## src/rtl/cmd_proc_pkg.sv

```systemverilog
// Shared definitions for the parametrised command processor: opcode classes,
// FSM states and instruction field helpers.
package cmd_proc_pkg;

  localparam int unsigned OP_W  = 16;
  localparam int unsigned CLS_W = 8;
  localparam int unsigned FLD_W = 4;

  localparam logic [CLS_W-1:0] OP_ADD   = 8'h0A;
  localparam logic [CLS_W-1:0] OP_SUB   = 8'h05;
  localparam logic [CLS_W-1:0] OP_MOV   = 8'hC0;
  localparam logic [CLS_W-1:0] OP_XCHG  = 8'hEC;
  localparam logic [CLS_W-1:0] OP_PUSH  = 8'h50;
  localparam logic [CLS_W-1:0] OP_POP   = 8'h60;
  localparam logic [CLS_W-1:0] OP_RET   = 8'hE7;
  localparam logic [CLS_W-1:0] OP_HALT  = 8'hFF;
  localparam logic [CLS_W-1:0] OP_LOAD  = 8'h20;
  localparam logic [CLS_W-1:0] OP_STORE = 8'hF0;
  localparam logic [CLS_W-1:0] OP_ADDM  = 8'hAD;
  localparam logic [CLS_W-1:0] OP_SUBM  = 8'h5B;
  localparam logic [CLS_W-1:0] OP_JMP   = 8'hBB;
  localparam logic [CLS_W-1:0] OP_BEQ   = 8'hB0;
  localparam logic [CLS_W-1:0] OP_BGT   = 8'hB1;
  localparam logic [CLS_W-1:0] OP_BLT   = 8'hB2;
  localparam logic [CLS_W-1:0] OP_CALL  = 8'hCA;

  typedef enum logic [2:0] {
    S_FETCH, S_DECODE, S_ARG, S_EXEC, S_MEM, S_WB, S_HALT, S_FAULT
  } state_e;

  function automatic logic [CLS_W-1:0] op_class(input logic [OP_W-1:0] op);
    return op[15:8];
  endfunction

  function automatic logic [FLD_W-1:0] op_rd(input logic [OP_W-1:0] op);
    return op[7:4];
  endfunction

  function automatic logic [FLD_W-1:0] op_rs(input logic [OP_W-1:0] op);
    return op[3:0];
  endfunction

  function automatic logic class_legal(input logic [CLS_W-1:0] c);
    case (c)
      OP_ADD, OP_SUB, OP_MOV, OP_XCHG, OP_PUSH, OP_POP, OP_RET, OP_HALT,
      OP_LOAD, OP_STORE, OP_ADDM, OP_SUBM, OP_JMP, OP_BEQ, OP_BGT, OP_BLT,
      OP_CALL: return 1'b1;
      default: return 1'b0;
    endcase
  endfunction

  function automatic logic class_has_arg(input logic [CLS_W-1:0] c);
    case (c)
      OP_LOAD, OP_STORE, OP_ADDM, OP_SUBM, OP_JMP, OP_BEQ, OP_BGT, OP_BLT,
      OP_CALL: return 1'b1;
      default: return 1'b0;
    endcase
  endfunction

  // Only fields an instruction actually reads are range-checked.
  function automatic logic uses_rd(input logic [CLS_W-1:0] c);
    case (c)
      OP_ADD, OP_SUB, OP_MOV, OP_XCHG, OP_POP, OP_LOAD, OP_ADDM, OP_SUBM,
      OP_BEQ, OP_BGT, OP_BLT: return 1'b1;
      default: return 1'b0;
    endcase
  endfunction

  function automatic logic uses_rs(input logic [CLS_W-1:0] c);
    case (c)
      OP_ADD, OP_SUB, OP_MOV, OP_XCHG, OP_PUSH, OP_STORE,
      OP_BEQ, OP_BGT, OP_BLT: return 1'b1;
      default: return 1'b0;
    endcase
  endfunction

endpackage

```

## src/rtl/cmd_proc_regfile.sv

```systemverilog
// General register file: two combinational read ports, one synchronous write
// port, synchronous clear.
module cmd_proc_regfile #(
  parameter int unsigned DATA_W = 16,
  parameter int unsigned NREGS  = 4,
  parameter int unsigned IDX_W  = 2
) (
  input  logic              clk,
  input  logic              rst,
  input  logic [IDX_W-1:0]  ra_idx,
  output logic [DATA_W-1:0] ra_data_c,
  input  logic [IDX_W-1:0]  rb_idx,
  output logic [DATA_W-1:0] rb_data_c,
  input  logic              we,
  input  logic [IDX_W-1:0]  w_idx,
  input  logic [DATA_W-1:0] w_data
);

  logic [DATA_W-1:0] regs [NREGS];

  always_ff @(posedge clk) begin
    if (rst) begin
      for (int i = 0; i < int'(NREGS); i++) regs[i] <= '0;
    end else if (we) begin
      regs[w_idx] <= w_data;
    end
  end

  assign ra_data_c = regs[ra_idx];
  assign rb_data_c = regs[rb_idx];

endmodule

```

## src/rtl/cmd_processor_param.sv

```systemverilog
// Parametrised command processor: fetch/decode/execute over a single req/ack
// memory port, with general registers, hardware stack and branch support.
module cmd_processor_param
  import cmd_proc_pkg::*;
#(
  parameter int unsigned       DATA_W    = 16,
  parameter int unsigned       ADDR_W    = 16,
  parameter int unsigned       NREGS     = 4,
  parameter logic [ADDR_W-1:0] RESET_PC  = '0,
  parameter logic [ADDR_W-1:0] STACK_TOP = '1
) (
  input  logic              clk,
  input  logic              rst,
  output logic              mem_req,
  output logic              mem_we,
  output logic [ADDR_W-1:0] mem_addr,
  output logic [DATA_W-1:0] mem_wdata,
  input  logic              mem_ack,
  input  logic [DATA_W-1:0] mem_rdata,
  output logic              done,
  output logic              fault,
  output logic [ADDR_W-1:0] fault_pc
);

  localparam int unsigned IDX_W = (NREGS > 1) ? $clog2(NREGS) : 1;

  state_e            state_q, state_d;
  logic [ADDR_W-1:0] cmd_ptr_q, cmd_ptr_d, stk_ptr_q, stk_ptr_d;
  logic [OP_W-1:0]   op_q, op_d;
  logic [DATA_W-1:0] arg_q, arg_d, mdata_q, mdata_d, tmp_q, tmp_d;
  logic              mem_req_d, mem_we_d, done_d, fault_d;
  logic [ADDR_W-1:0] mem_addr_d, fault_pc_d;
  logic [DATA_W-1:0] mem_wdata_d;

  logic              rf_we;
  logic [IDX_W-1:0]  rf_widx;
  logic [DATA_W-1:0] rf_wdata, rd_val, rs_val;

  logic [CLS_W-1:0]  cls;
  logic [IDX_W-1:0]  rd_idx, rs_idx;
  logic              rd_bad, rs_bad, taken;
  logic [ADDR_W-1:0] tgt, pc_next1, pc_next2;

  assign cls      = op_class(op_q);
  assign rd_idx   = IDX_W'(op_rd(op_q));
  assign rs_idx   = IDX_W'(op_rs(op_q));
  assign rd_bad   = 32'(op_rd(op_q)) >= NREGS;
  assign rs_bad   = 32'(op_rs(op_q)) >= NREGS;
  assign tgt      = ADDR_W'(arg_q);
  assign pc_next1 = cmd_ptr_q + ADDR_W'(1);
  assign pc_next2 = cmd_ptr_q + ADDR_W'(2);

  always_comb begin
    taken = 1'b0;
    case (cls)
      OP_BEQ:  taken = (rd_val == rs_val);
      OP_BGT:  taken = (rd_val >  rs_val);
      OP_BLT:  taken = (rd_val <  rs_val);
      default: taken = 1'b0;
    endcase
  end

  cmd_proc_regfile #(
    .DATA_W (DATA_W),
    .NREGS  (NREGS),
    .IDX_W  (IDX_W)
  ) u_regfile (
    .clk       (clk),
    .rst       (rst),
    .ra_idx    (rd_idx),
    .ra_data_c (rd_val),
    .rb_idx    (rs_idx),
    .rb_data_c (rs_val),
    .we        (rf_we),
    .w_idx     (rf_widx),
    .w_data    (rf_wdata)
  );

  always_ff @(posedge clk) begin
    if (rst) begin
      state_q   <= S_FETCH;
      cmd_ptr_q <= RESET_PC;
      stk_ptr_q <= STACK_TOP;
      op_q      <= '0;
      arg_q     <= '0;
      mdata_q   <= '0;
      tmp_q     <= '0;
      mem_req   <= 1'b0;
      mem_we    <= 1'b0;
      mem_addr  <= '0;
      mem_wdata <= '0;
      done      <= 1'b0;
      fault     <= 1'b0;
      fault_pc  <= '0;
    end else begin
      state_q   <= state_d;
      cmd_ptr_q <= cmd_ptr_d;
      stk_ptr_q <= stk_ptr_d;
      op_q      <= op_d;
      arg_q     <= arg_d;
      mdata_q   <= mdata_d;
      tmp_q     <= tmp_d;
      mem_req   <= mem_req_d;
      mem_we    <= mem_we_d;
      mem_addr  <= mem_addr_d;
      mem_wdata <= mem_wdata_d;
      done      <= done_d;
      fault     <= fault_d;
      fault_pc  <= fault_pc_d;
    end
  end

  always_comb begin
    state_d     = state_q;
    cmd_ptr_d   = cmd_ptr_q;
    stk_ptr_d   = stk_ptr_q;
    op_d        = op_q;
    arg_d       = arg_q;
    mdata_d     = mdata_q;
    tmp_d       = tmp_q;
    mem_req_d   = mem_req;
    mem_we_d    = mem_we;
    mem_addr_d  = mem_addr;
    mem_wdata_d = mem_wdata;
    done_d      = done;
    fault_d     = fault;
    fault_pc_d  = fault_pc;
    rf_we       = 1'b0;
    rf_widx     = rd_idx;
    rf_wdata    = rd_val;

    unique case (state_q)
      S_FETCH: begin
        if (!mem_req) begin
          mem_req_d  = 1'b1;
          mem_we_d   = 1'b0;
          mem_addr_d = cmd_ptr_q;
        end else if (mem_ack) begin
          mem_req_d = 1'b0;
          op_d      = mem_rdata[OP_W-1:0];
          state_d   = S_DECODE;
        end
      end

      S_DECODE: begin
        if (!class_legal(cls) || (uses_rd(cls) && rd_bad) || (uses_rs(cls) && rs_bad)) begin
          fault_d    = 1'b1;
          fault_pc_d = cmd_ptr_q;
          state_d    = S_FAULT;
        end else if (cls == OP_HALT) begin
          done_d  = 1'b1;
          state_d = S_HALT;
        end else if (class_has_arg(cls)) begin
          state_d = S_ARG;
        end else begin
          state_d = S_EXEC;
        end
      end

      S_ARG: begin
        if (!mem_req) begin
          mem_req_d  = 1'b1;
          mem_we_d   = 1'b0;
          mem_addr_d = pc_next1;
        end else if (mem_ack) begin
          mem_req_d = 1'b0;
          arg_d     = mem_rdata;
          state_d   = S_EXEC;
        end
      end

      // Register-only ops retire here; XCHG writes rs now and rd in WB.
      S_EXEC: begin
        case (cls)
          OP_ADD, OP_SUB, OP_MOV: begin
            rf_we     = 1'b1;
            rf_wdata  = (cls == OP_ADD) ? rd_val + rs_val :
                        (cls == OP_SUB) ? rd_val - rs_val : rs_val;
            cmd_ptr_d = pc_next1;
            state_d   = S_FETCH;
          end
          OP_XCHG: begin
            rf_we    = 1'b1;
            rf_widx  = rs_idx;
            rf_wdata = rd_val;
            tmp_d    = rs_val;
            state_d  = S_WB;
          end
          OP_PUSH, OP_CALL: begin
            if (stk_ptr_q == '0) begin
              fault_d    = 1'b1;
              fault_pc_d = cmd_ptr_q;
              state_d    = S_FAULT;
            end else begin
              state_d = S_MEM;
            end
          end
          OP_POP, OP_RET: begin
            if (stk_ptr_q == STACK_TOP) begin
              fault_d    = 1'b1;
              fault_pc_d = cmd_ptr_q;
              state_d    = S_FAULT;
            end else begin
              stk_ptr_d = stk_ptr_q + ADDR_W'(1);
              state_d   = S_MEM;
            end
          end
          OP_LOAD, OP_STORE, OP_ADDM, OP_SUBM: state_d = S_MEM;
          OP_JMP: begin
            cmd_ptr_d = tgt;
            state_d   = S_FETCH;
          end
          OP_BEQ, OP_BGT, OP_BLT: begin
            cmd_ptr_d = taken ? tgt : pc_next2;
            state_d   = S_FETCH;
          end
          default: begin
            fault_d    = 1'b1;
            fault_pc_d = cmd_ptr_q;
            state_d    = S_FAULT;
          end
        endcase
      end

      S_MEM: begin
        if (!mem_req) begin
          mem_req_d  = 1'b1;
          mem_we_d   = 1'b0;
          mem_addr_d = tgt;
          case (cls)
            OP_PUSH: begin
              mem_we_d    = 1'b1;
              mem_addr_d  = stk_ptr_q;
              mem_wdata_d = rs_val;
            end
            OP_CALL: begin
              mem_we_d    = 1'b1;
              mem_addr_d  = stk_ptr_q;
              mem_wdata_d = DATA_W'(pc_next2);
            end
            OP_POP, OP_RET: mem_addr_d = stk_ptr_q;
            OP_STORE: begin
              mem_we_d    = 1'b1;
              mem_wdata_d = rs_val;
            end
            default: mem_we_d = 1'b0;
          endcase
        end else if (mem_ack) begin
          mem_req_d = 1'b0;
          mem_we_d  = 1'b0;
          mdata_d   = mem_rdata;
          if (cls == OP_PUSH || cls == OP_CALL) stk_ptr_d = stk_ptr_q - ADDR_W'(1);
          state_d = S_WB;
        end
      end

      S_WB: begin
        state_d   = S_FETCH;
        cmd_ptr_d = pc_next2;
        case (cls)
          OP_XCHG: begin
            rf_we     = 1'b1;
            rf_wdata  = tmp_q;
            cmd_ptr_d = pc_next1;
          end
          OP_POP: begin
            rf_we     = 1'b1;
            rf_wdata  = mdata_q;
            cmd_ptr_d = pc_next1;
          end
          OP_PUSH: cmd_ptr_d = pc_next1;
          OP_RET:  cmd_ptr_d = ADDR_W'(mdata_q);
          OP_CALL: cmd_ptr_d = tgt;
          OP_LOAD: begin
            rf_we    = 1'b1;
            rf_wdata = mdata_q;
          end
          OP_ADDM: begin
            rf_we    = 1'b1;
            rf_wdata = rd_val + mdata_q;
          end
          OP_SUBM: begin
            rf_we    = 1'b1;
            rf_wdata = rd_val - mdata_q;
          end
          default: cmd_ptr_d = pc_next2;
        endcase
      end

      S_HALT, S_FAULT: state_d = state_q;
    endcase
  end

endmodule

```

## config.mk

```make
export PLATFORM = asap7
export DESIGN_NAME = cmd_processor_param
export DESIGN_NICKNAME = d
export VERILOG_FILES = /design/src/rtl/cmd_proc_pkg.sv /design/src/rtl/cmd_proc_regfile.sv /design/src/rtl/cmd_processor_param.sv
export SDC_FILE = /design/constraint.sdc
export NUM_CORES = 1
export LEC_CHECK = 0
export ABC_AREA = 0
export BUFFER_PORTS_ARGS = -buffer_cell BUFx2_ASAP7_75t_R
export CORE_UTILIZATION = 40
export CORNER = TC
export DETAILED_ROUTE_END_ITERATION = 12
export RECOVER_POWER = 25
export SLEW_MARGIN = 20
export SYNTH_ARGS = -nofsm -noshare
export SYNTH_HDL_FRONTEND = slang
export SYNTH_HIERARCHICAL = 1
export SYNTH_MINIMUM_KEEP_SIZE = 0
export SYNTH_SLANG_ARGS = --single-unit
export TNS_END_PERCENT = 5
```

## constraint.sdc

```tcl
# times in ps, capacitances in fF
create_clock -name clk -period 600 [get_ports clk]
set_input_delay 120 -clock clk [delete_from_list [all_inputs] [get_ports clk]]
set_output_delay 120 -clock clk [all_outputs]
set_load 2 [all_outputs]
```

### After elaboration in Yosys (flattened, before gate mapping)

Memory sizes are Yosys's and may differ from the RTL's. A register that Yosys moved wholly into a read port is not among the register bits.
Cells that the tools add are included.

* bits in registers: 151
* bits in writable memories: 64
* input port bits: 19
* output and inout bits: 52
* word-level logic and storage cells: 202
* memories kept: 1

* add/sub/neg operators: 8
* $lt $le $gt $ge: 4
* equal/unequal tests: 45
* mux-type cells: 79
* bitwise operators: 3
* reductions and logical operators: 48

Memory list
* u_regfile.regs: words 4, bits a word 16, rd ports 2, clocked after memory_dff 2, write ports 4, line cmd_proc_regfile.sv:19 `logic [DATA_W-1:0] regs [NREGS];`

Operator list (number)
* 2-to-1 mux 16 bit: 17
* one-hot mux 16 bit (3 select lines): 4
* one-hot mux 16 bit (2 select lines): 5
* equality test 8 bit (second input constant): 11
* one-hot mux 16 bit (4 select lines): 1
* adder 16 x 1 -> 16 bit (second input constant): 2
* adder 16 bit: 2
* subtractor 16 bit: 2
* inequality test 2 bit (second input constant): 15
* 2-to-1 mux 1 bit: 28
* equality test 8 x 7 -> 1 bit (second input constant): 3
* 2-to-1 mux 3 bit: 8
* 2-to-1 mux 2 bit: 9
* one-hot mux 3 bit (6 select lines): 1
* AND reduction 3 bit: 6
* OR reduction 9 bit: 2
* OR reduction 17 bit: 1
* adder 16 x 2 -> 16 bit (second input constant): 1
* equality test 16 bit: 1
* equality test 16 bit (second input constant): 1
* greater-than comparator 16 bit: 1
* zero test 16 bit: 1
* less-than comparator 16 bit: 1
* OR reduction 16 bit: 1
* 32 further kinds: 63

### Logic depth before layout (Yosys ltp)

Gate-level depths: netlist (run 1).

* depth after elaboration: 13
* mapped depth: 25
* mapped depth without buffers: 22

### Modules after synthesis

Netlist (run 1), hierarchy kept.

By module, submodules not included
* cmd_processor_param: instances 1, cells an instance 1684, area each 197.238 sq um
* cmd_proc_regfile: instances 1, cells an instance 526, area each 60.784 sq um

### Least setup slack after synthesis (run 1)

OpenSTA, ideal clock, no wires.

* kind: register -> register
* start point: register op_q[5]
* end point: memory u_regfile.regs[0][15]
* setup time: 20.7 ps
* arrival: 659.3 ps
* required time: 579.3 ps
* setup slack: -80.0 ps
* cell stages (with the launch flop): 25
* clock period less this slack: 680.0 ps
* cell sequence: DFFHQNx1 -> INVx1 -> BUFx3 -> BUFx3 -> OA211x2 -> AO21x1 -> BUFx2 -> INVx1 -> AND2x2 -> FAx1 -> INVx1 -> FAx1 -> MAJx2 -> NAND2x1 -> AO221x1 -> OA222x2 -> OA21x2 -> OA21x2 -> XNOR2x2 -> AO22x1 -> AO21x1 -> AO221x1 -> INVx1 -> OR5x1 -> OAI21x1

RTL lines
* start: declaration: line cmd_processor_param.sv:29 `logic [OP_W-1:0] op_q, op_d;`
* start signal: assignment: line cmd_processor_param.sv:99 `op_q <= op_d;`
* end: declaration: line cmd_proc_regfile.sv:19

==> results.toml, run 1 <==
[logic_synthesis]
syn-cell-area_um2 = 258.0
yosysWarningCount = 33
synth_ff_type = "DFFHQNx1"
syn_nets = 2235
synthArstFlopShare = 0
synthCells = 2210
ys_seq_area_frac = 0.2430
yosys_register_bits = 215
synth_area_per_cell_um2 = 0.1168
ys_types = 50

[clock_network]
hold_buffers = 0
clk_pin_slew_ps = 16
clock_sinks = 215
cts_tree = "built"
ctsRootBufferMaster = "BUFx8"
h-tree-depth = 1
clock_latency_ps = 88
numCtsBuffers = 15
clock_path_buffers = 3

[route]
vias_per_cell = 8.549
firstDrtPassIters = 5
wl_m3_um = 3529
drc = 0
routedLengthm2_um = 2872
wl_m4_um = 790
ant_nets = 0
routed_wl_um = 7339
wire_per_inst_um = 2.900
drt-initial-drc-count = 664
vias = 21640

[grt]
gr-usage-all-layers = 0.1117
grt_pass1_vias = 18560
grt_pass1_wl_um = 10730
grt-ovfl-total = 0
grt_max_degree = 59

[timing]
fin_ws_ps = -35.35
min_period_ps = 635.4
finalHoldViolCount = 0
whs_ps = 57.95
maxSlewViolCount = 0
max_slew_margin = 0.3573
fin_crit_sh = 1.059
max_freq_ghz = 1.574
tightest_slew_ps = 205.7
skew_ps = 9.235
fin_setup_tns_ps = -627.3
setup_violations = 40
rsz0062_at_grt = "true"

[floorplanning]
pin_count = 71
start_util = 0.4057
coreArea_um2 = 635.9
rows = 93
die_h_um = 27.40
die-area_um2 = 750.6
die_w_um = 27.40

[setup_path]
end_kind = "register"
required_ps = 669
crit_fanout = 53
path_class = "register to register"
start_kind = "register"
worstPathArrival_ps = 704

[place]
io_buffers = 70
gp_congestion = 0.6317
hpwlAfterDp_um = 5587
postPlaceCellArea_um2 = 271.2

[pwr]
leakagePower_nw = 305.2
irDropWorstVdd_mv = 2.081
pwr_density_cell_nw_per_um2 = 4675

[cells_and_area]
stdcell_area_um2 = 278.3
drive_gt1_frac = 0.4138
syn_to_final_growth_pct = 7.871
fillers = 3306
seqCellArea_um2 = 62.69
final_cell_mix = "AO21x1 (215), DFFHQNx1 (215), INVx1 (207), OA211x2 (192), BUFx3 (177)"
multi_input_area_um2 = 169.7
nets = 2314
insertedDiodeCount = 0

[status]
status = "complete, but fails checks"
violations = "negative setup slack"

[worst_hold_path]
worst_hold_path_type = "register to register"

[run]
max_cap_violations = 0
==> sequential cells by signal (all words and copies together), names as in the netlist <==
register	flops
tmp_q	16
fault	1
op_q	16
arg_q	16
mdata_q	16
fault_pc	16
mem_addr	16
mem_req	1
state_q	3
mem_wdata	16
stk_ptr_q	16
done	1
u_regfile/regs	64
cmd_ptr_q	16
mem_we	1
==> final timing paths <==
path | from | end | slack (ps) | cells past startpoint
max reg2reg | op_q[5] | u_regfile/regs[0][15] | -35 | 19
min | mem_wdata[0] | mem_wdata[0] | 58 | 1
min reg2reg | mem_wdata[0] | mem_wdata[0] | 58 | 1
max | op_q[5] | u_regfile/regs[0][15] | -35 | 19
==> cell families after synthesis <==
| group | after synthesis | synth area share |
|---|---|---|
| compound gates | 737 | 0.3202 |
| buf+inv | 426 | 0.1005 |
| xor+xnor | 124 | 0.07719 |
| flops | 215 | 0.2430 |
| simple gates | 674 | 0.2401 |
| fa+ha+maj | 34 | 0.01899 |
==> critical path, cell delays in order (launching register included) <==
cell      delay, ps
DFFHQNx1         57
INVx2            19
BUFx6f           25
BUFx10           29
OA211x2          55
AO21x2           32
OA211x2          33
OR2x2            26
MAJx2            27
OR2x2            22
AO32x1           37
OA221x2          33
OA222x2          32
AOI211x1         16
XOR2x2           24
AO21x1           18
AO221x1          35
INVx1            14
OR5x1            44
OAI21x1          11
==> per-stage QoR <==
step | std cells | setup slack, ps | util | total power, mW
6_report | 2531 | -35.35 | 0.4377 | 1.301
5_1_grt | 2531 | -55.92 | 0.4377 | 1.334
4_1_cts | 2526 | -38.36 | 0.4369 | 1.296
3_5_place_dp | 2494 | -45.04 | 0.4264 | 0.9605
3_3_place_gp | 2494 | -38.81 | 0.4264 | 0.9574
2_1_floorplan | 2210 | -40.20 | - | 0.8659
==> layer usage <==
metal / GRT usage / share of wire / up-vias
M1: - / - / 7943
M2: 0.2695 / 0.39 / 12070
M3: 0.2271 / 0.48 / 1496
M4: 0.02761 / 0.11 / 130
M5: 0.01636 / 0.020 / 0
M6: 0 / 0 / 0
M7: 0 / 0 / -
==> synthesized netlist by cell type, types with 41 or more instances <==
library cell | instances | share of area
INVx1 | 219 | 0.037
BUFx2 | 171 | 0.048
OAI21x1 | 68 | 0.031
AO21x1 | 222 | 0.075
NOR2x1 | 99 | 0.034
AND3x1 | 63 | 0.021
DFFHQNx1 | 215 | 0.24
AO221x1 | 46 | 0.026
AND2x2 | 83 | 0.028
OA211x2 | 192 | 0.087
XNOR2x2 | 94 | 0.058
OR4x1 | 41 | 0.016
NAND2x1 | 169 | 0.057
OR2x2 | 78 | 0.026
OA21x2 | 75 | 0.030
OR3x1 | 54 | 0.018
==> timing repair <==
action                     4_1_cts  5_1_grt
setup endpoints to repair       44       49
resized for setup               13        5
setup buffers                    4        5
gates cloned                     2        0
pin swaps                       22       12
==> power by group <==
group / leakage (nW) / internal [mW] / switching, mW
clock network: 8.17 / 0.170 / 0.172
logic: 250 / 0.247 / 0.252
registers: 47.2 / 0.449 / 0.0104
==> cell type report <==
type | instances | share of cell area
Multi-Input combinational cell | 1569 | 0.6095
Sequential cell | 215 | 0.2252
Timing Repair Buffer | 263 | 0.08355
Inverter | 224 | 0.03667
Tap cell | 233 | 0.02441
Clock buffer | 18 | 0.01682
Clock inverter | 8 | 0.003614
Timing Repair inverter | 1 | 0.0001572
(Power assumes the default switching activity.)
==> inputs of run 2 (changes only) <==
--- a/config.mk
+++ b/config.mk
@@ -10,6 +10,7 @@
 export CORE_UTILIZATION = 40
 export CORNER = TC
 export DETAILED_ROUTE_END_ITERATION = 12
+export PLACE_DENSITY_LB_ADDON = 0.05
 export RECOVER_POWER = 25
 export SLEW_MARGIN = 20
 export SYNTH_ARGS = -nofsm -noshare
==> run 2 against run 1 <==
Compared with the run above:
- the run still ends with negative setup slack unresolved
- total power is 3.9% higher
- register-to-register slack better by 7 ps
- critical path type unchanged
- utilization is 0.29 points higher
- combinational power hardly changed
- critical path depth is 3 higher
- largest cell class unchanged
- design area is 0.65% higher
- clock-buffer cell count is 5 higher
- global-route usage is 0.86 points higher
- hold slack better by 0.43 ps
- via count is 1.1% lower
- sequential power hardly changed
==> results.toml, run 2 (synthesis results as in run 1) <==
[clock_network]
cts_tree = "built"
clock_latency_ps = 88
clock_path_buffers = 3
clk_pin_slew_ps = 16
ctsRootBufferMaster = "BUFx8"
h-tree-depth = 1
numCtsBuffers = 16
clock_sinks = 215
hold_buffers = 0

[setup_path]
timing.critical_path.mode_cell = "AO21x2"
cp.buffers_inverters = 5
rrSetupSlack_ps = -28
slowest_delay_ps = 58
required_ps = 679
start_kind = "register"
path_class = "register to register"
worstPathCellList = "INVx2 -> BUFx6f -> NAND2x1 -> OA211x2 -> AO21x2 -> INVx3 -> BUFx6f -> FAx1 -> INVx1 -> FAx1 -> MAJx2 -> NAND2x1 -> AO221x1 -> OA222x2 -> XNOR2x2 -> AO32x1 -> OR2x2 -> OA211x2 -> AO21x1 -> AO21x2 -> AND5x1 -> AO21x2"
end_kind = "register"
worstPathArrival_ps = 707
cp_top_family = "compound AO/OA/AOI/OAI gates"
crit_fanout = 5
cp_slowest_cell = "DFFHQNx1"

[route]
routedLengthm2_um = 3134
wire_per_inst_um = 3.108
vias = 21390
firstDrtPassIters = 5
wl_m4_um = 539
drc = 0
ant_nets = 0
vias_per_cell = 8.437
drt-initial-drc-count = 529
routed_wl_um = 7878
wl_m3_um = 4060

[pwr]
irDropWorstVdd_mv = 2.459
power.total_mw = 1.351
leakagePower_nw = 309.2
pwr_density_cell_nw_per_um2 = 4824

[status]
status = "complete, but fails checks"
violations = "negative setup slack"

[grt]
grt-ovfl-total = 0
grt_pass1_wl_um = 11360
gr-usage-all-layers = 0.1203
grt_max_degree = 67
grt_pass1_vias = 18430

[floorplanning]
start_util = 0.4057
die-area_um2 = 750.6
die_w_um = 27.40
die_h_um = 27.40
pin_count = 71
coreArea_um2 = 635.9
rows = 93

[cells_and_area]
final_cell_mix = "DFFHQNx1 (215), AO21x1 (212), INVx1 (207), OA211x2 (192), BUFx3 (172)"
post-route-util = 0.4405
syn_to_final_growth_pct = 8.578
layout_commonest_cell = "DFFHQNx1"
largest_reg_flops = 64
nets = 2317
drive_gt1_frac = 0.4162
regMostFlops = "u_regfile/regs"
insertedDiodeCount = 0

[timing]
setup_violations = 31
fin_ws_ps = -28.29
max_freq_ghz = 1.592
rsz0062_at_grt = "true"
finalHoldViolCount = 0
skew_ps = 8.427
fin_crit_sh = 1.047
max_slew_margin = 0.3012
min_period_ps = 628.3
maxSlewViolCount = 0
tightest_slew_ps = 223.6

[place]
io_buffers = 70
hpwlAfterDp_um = 5867
gp_congestion = 0.6119

[worst_hold_path]
worst_hold_path_type = "register to register"

[run]
max_cap_violations = 0
## run 2: changes by cell type in the layout (fill, tap and decap cells not counted), moves of 3 or more
cell | before | now
BUFx6f | 13 | 16
AO21x1 | 215 | 212
BUFx4f | 3 | 6
BUFx3 | 177 | 172
BUFx10 | 1 | 4
AO21x2 | 28 | 31
## run 2: what timing repair did
| item | 4_1_cts | 5_1_grt |
|---|---|---|
| endpoints found under the setup margin | 47 | 45 |
| resized for setup | 17 | 16 |
| setup buffers | 2 | 4 |
| pin swaps | 7 | 25 |
| gates cloned | 2 | 0 |
## run 2: per-stage QoR
stage                     setup TNS (ps)  hold WS (ps)  std cells  worst slack, ps  instance area (um^2)
after floorplan                   -569.2         56.38       2210           -40.20                 258.8
after global placement            -811.5         58.96       2499           -32.82                 271.6
after detailed placement          -944.5         57.85       2499           -38.04                 271.6
after CTS                         -513.5         59.07       2531           -33.03                 279.4
after global routing               -1084         60.41       2535           -51.65                 280.2
final                             -416.1         58.38       2535           -28.29                 280.2
## run 2: power by group
group	internal (mW)	leakage [nW]	switching, mW	total, mW
combinational	0.249	252	0.255	0.503
clock	0.212	9.83	0.177	0.388
sequential	0.449	47.2	0.0100	0.460
## run 2: path summary, 6_finish.rpt
path / start / to / cells after the start
max: op_q[5] / u_regfile/regs[1][11] / 22
min: mem_wdata[9] / mem_wdata[9] / 1
max reg2reg: op_q[5] / u_regfile/regs[1][11] / 22
min reg2reg: mem_wdata[9] / mem_wdata[9] / 1
## run 2: final cells by class
class                           instances  area, um^2
Multi-Input combinational cell       1569       169.8
Clock buffer                           23       5.978
Tap cell                              233       6.794
Clock inverter                          5      0.6707
Timing Repair Buffer                  266       24.09
Fill cell                            3366       355.8
Inverter                              224       10.18
Sequential cell                       215       62.69
## run 2: layer usage
layer | global-route usage | vias to the layer above | part of all wire
M5 | 0.01609 | 0 | 0.018
M2 | 0.2822 | 12160 | 0.40
M1 | - | 7951 | -
M3 | 0.2641 | 1163 | 0.52
M6 | 0 | 0 | 0
M7 | 0 | - | 0
M4 | 0.01490 | 118 | 0.068
==> inputs of run 3 (changes only) <==
--- a/config.mk
+++ b/config.mk
@@ -10,7 +10,6 @@
 export CORE_UTILIZATION = 40
 export CORNER = TC
 export DETAILED_ROUTE_END_ITERATION = 12
-export PLACE_DENSITY_LB_ADDON = 0.05
 export RECOVER_POWER = 25
 export SLEW_MARGIN = 20
 export SYNTH_ARGS = -nofsm -noshare
==> constraint.sdc (replaced) <==
# times in ps, capacitances in fF
create_clock -name clk -period 600 [get_ports clk]
set_input_delay 60 -clock clk [delete_from_list [all_inputs] [get_ports clk]]
set_output_delay 60 -clock clk [all_outputs]
set_load 2 [all_outputs]
==> run 3 against run 2 <==
Compared with the run above:
- the flow still finishes with violations (negative setup slack)
- design area about the same
- clock-buffer cell count decreased by 4
- clock skew increased by 2.2 ps
- total power decreased by 2.8%
- sequential share of layout area about the same
- first-iteration DRC count increased by 13%
- critical path depth decreased by 2
- register-to-register slack got worse by 4 ps
- highest routed layer unchanged
==> results.toml, run 3 (synthesis results as in run 1) <==
[route]
routed_wl_um = 7385
ant_nets = 0
wire_per_inst_um = 2.912
drt-initial-drc-count = 596
vias_per_cell = 8.491
firstDrtPassIters = 4
vias = 21530
drc = 0

[timing]
skew_ps = 10.58
max_slew_margin = 0.3526
setup_violations = 34
finalHoldViolCount = 0
fin_ws_ps = -32.03
tightest_slew_ps = 207.2
min_period_ps = 632.0
maxSlewViolCount = 0
rsz0062_at_grt = "true"
max_freq_ghz = 1.582
fin_setup_tns_ps = -448.7
fin_crit_sh = 1.053

[clock_network]
clk_pin_slew_ps = 18
clock_path_buffers = 3
numCtsBuffers = 15
hold_buffers = 0
cts_tree = "built"
h-tree-depth = 1
clock_latency_ps = 89
ctsRootBufferMaster = "BUFx8"
clock_sinks = 215

[cells_and_area]
layout_commonest_cell = "DFFHQNx1"
final_cell_mix = "DFFHQNx1 (215), AO21x1 (212), INVx1 (207), OA211x2 (192), BUFx3 (178)"
regMostFlops = "u_regfile/regs"
insertedDiodeCount = 0
syn_to_final_growth_pct = 8.487
drive_gt1_frac = 0.4177
post-route-util = 0.4402
largest_reg_flops = 64
nets = 2319

[setup_path]
worstPathCellList = "INVx2 -> BUFx6f -> BUFx16f -> NAND2x1 -> OA211x2 -> AO21x2 -> OA211x2 -> OR2x2 -> MAJx2 -> OR2x2 -> AO32x1 -> OA221x2 -> OA222x2 -> AOI211x1 -> XOR2x2 -> AO21x1 -> AO221x1 -> INVx1 -> OR5x1 -> OAI21x1"
end_kind = "register"
required_ps = 671
reg2reg_depth = 20
slowest_delay_ps = 57
path_class = "register to register"
crit_fanout = 53
worstPathArrival_ps = 703
worstSetupPathDepth = 20
cp.buffers_inverters = 4
start_kind = "register"
cp_top_family = "compound AO/OA/AOI/OAI gates"
cp_slowest_cell = "DFFHQNx1"

[status]
violations = "negative setup slack"
status = "complete, but fails checks"

[floorplanning]
die-area_um2 = 750.6
pin_count = 71
rows = 93
die_w_um = 27.40
start_util = 0.4057
die_h_um = 27.40
coreArea_um2 = 635.9

[run]
max_cap_violations = 0

[grt]
gr-usage-all-layers = 0.1129
grt_pass1_vias = 18790
grt_max_degree = 78
grt-ovfl-total = 0
grt_pass1_wl_um = 10900

[place]
hpwlAfterDp_um = 5629
io_buffers = 70
gp_congestion = 0.6193

[pwr]
power.total_mw = 1.314
leakagePower_nw = 307.8
irDropWorstVdd_mv = 2.079
pwr_density_cell_nw_per_um2 = 4693

[worst_hold_path]
worst_hold_path_type = "primary input to register"
whs_path_depth = 2
==> run 3: cell count changes in the layout (fill, tap and decap cells not counted), sizes merged <==
cell,previous run,this run
BUF,289,287
CKINVDC,1,2
INV,228,230
==> run 3: metrics by stage <==
| step | hold slack, ps | setup slack (ps) | instances | area, um^2 |
|---|---|---|---|---|
| 6_report | 7.577 | -32.03 | 2536 | 279.9 |
| 5_1_grt | 4.988 | -49.22 | 2536 | 279.9 |
| 4_1_cts | 3.219 | -36.06 | 2532 | 278.7 |
| 3_5_place_dp | 58.05 | -45.76 | 2493 | 271.0 |
| 3_3_place_gp | 58.82 | -39.33 | 2493 | 271.0 |
| 2_1_floorplan | 56.38 | -40.20 | 2210 | 258.8 |
==> run 3: worst paths after layout <==
check / start / to / slack, ps
setup / recovery: op_q[5] / u_regfile/regs[0][15] / -32
hold / removal: mem_rdata[12] / op_q[12] / 8
setup reg to reg: op_q[5] / u_regfile/regs[0][15] / -32
hold reg to reg: mem_wdata[0] / mem_wdata[0] / 58
==> run 3: final cells by class <==
class	instances	area (um^2)
Clock buffer	19	4.841
Clock inverter	7	1.225
Fill cell	3264	356.0
Inverter	224	10.19
Multi-Input combinational cell	1569	169.9
Sequential cell	215	62.69
Tap cell	233	6.794
Timing Repair Buffer	268	24.23
Timing Repair inverter	1	0.05832
==> run 3: layer usage <==
layer  GRT usage  wire [um]  vias to the layer above
M1             -          -                     7955
M7             0          0                        -
M6             0          0                        0
M2        0.2777       2904                    11940
M4       0.02537        777                      141
M3        0.2278       3567                     1499
M5       0.01583        136                        0
==> run 3: what timing repair did <==
item	CTS	global route
gates resized for setup	11	18
cloned	2	0
setup buffers	11	3
setup endpoints to repair	53	60
endpoints found under the hold margin	0	0
pin swaps	32	17
==> run 3: power by group <==
part / internal (mW) / total [mW] / switching, mW
clock: 0.176 / 0.351 / 0.175
combinational: 0.250 / 0.504 / 0.253
sequential: 0.449 / 0.459 / 0.0102
total: 0.875 / 1.31 / 0.438
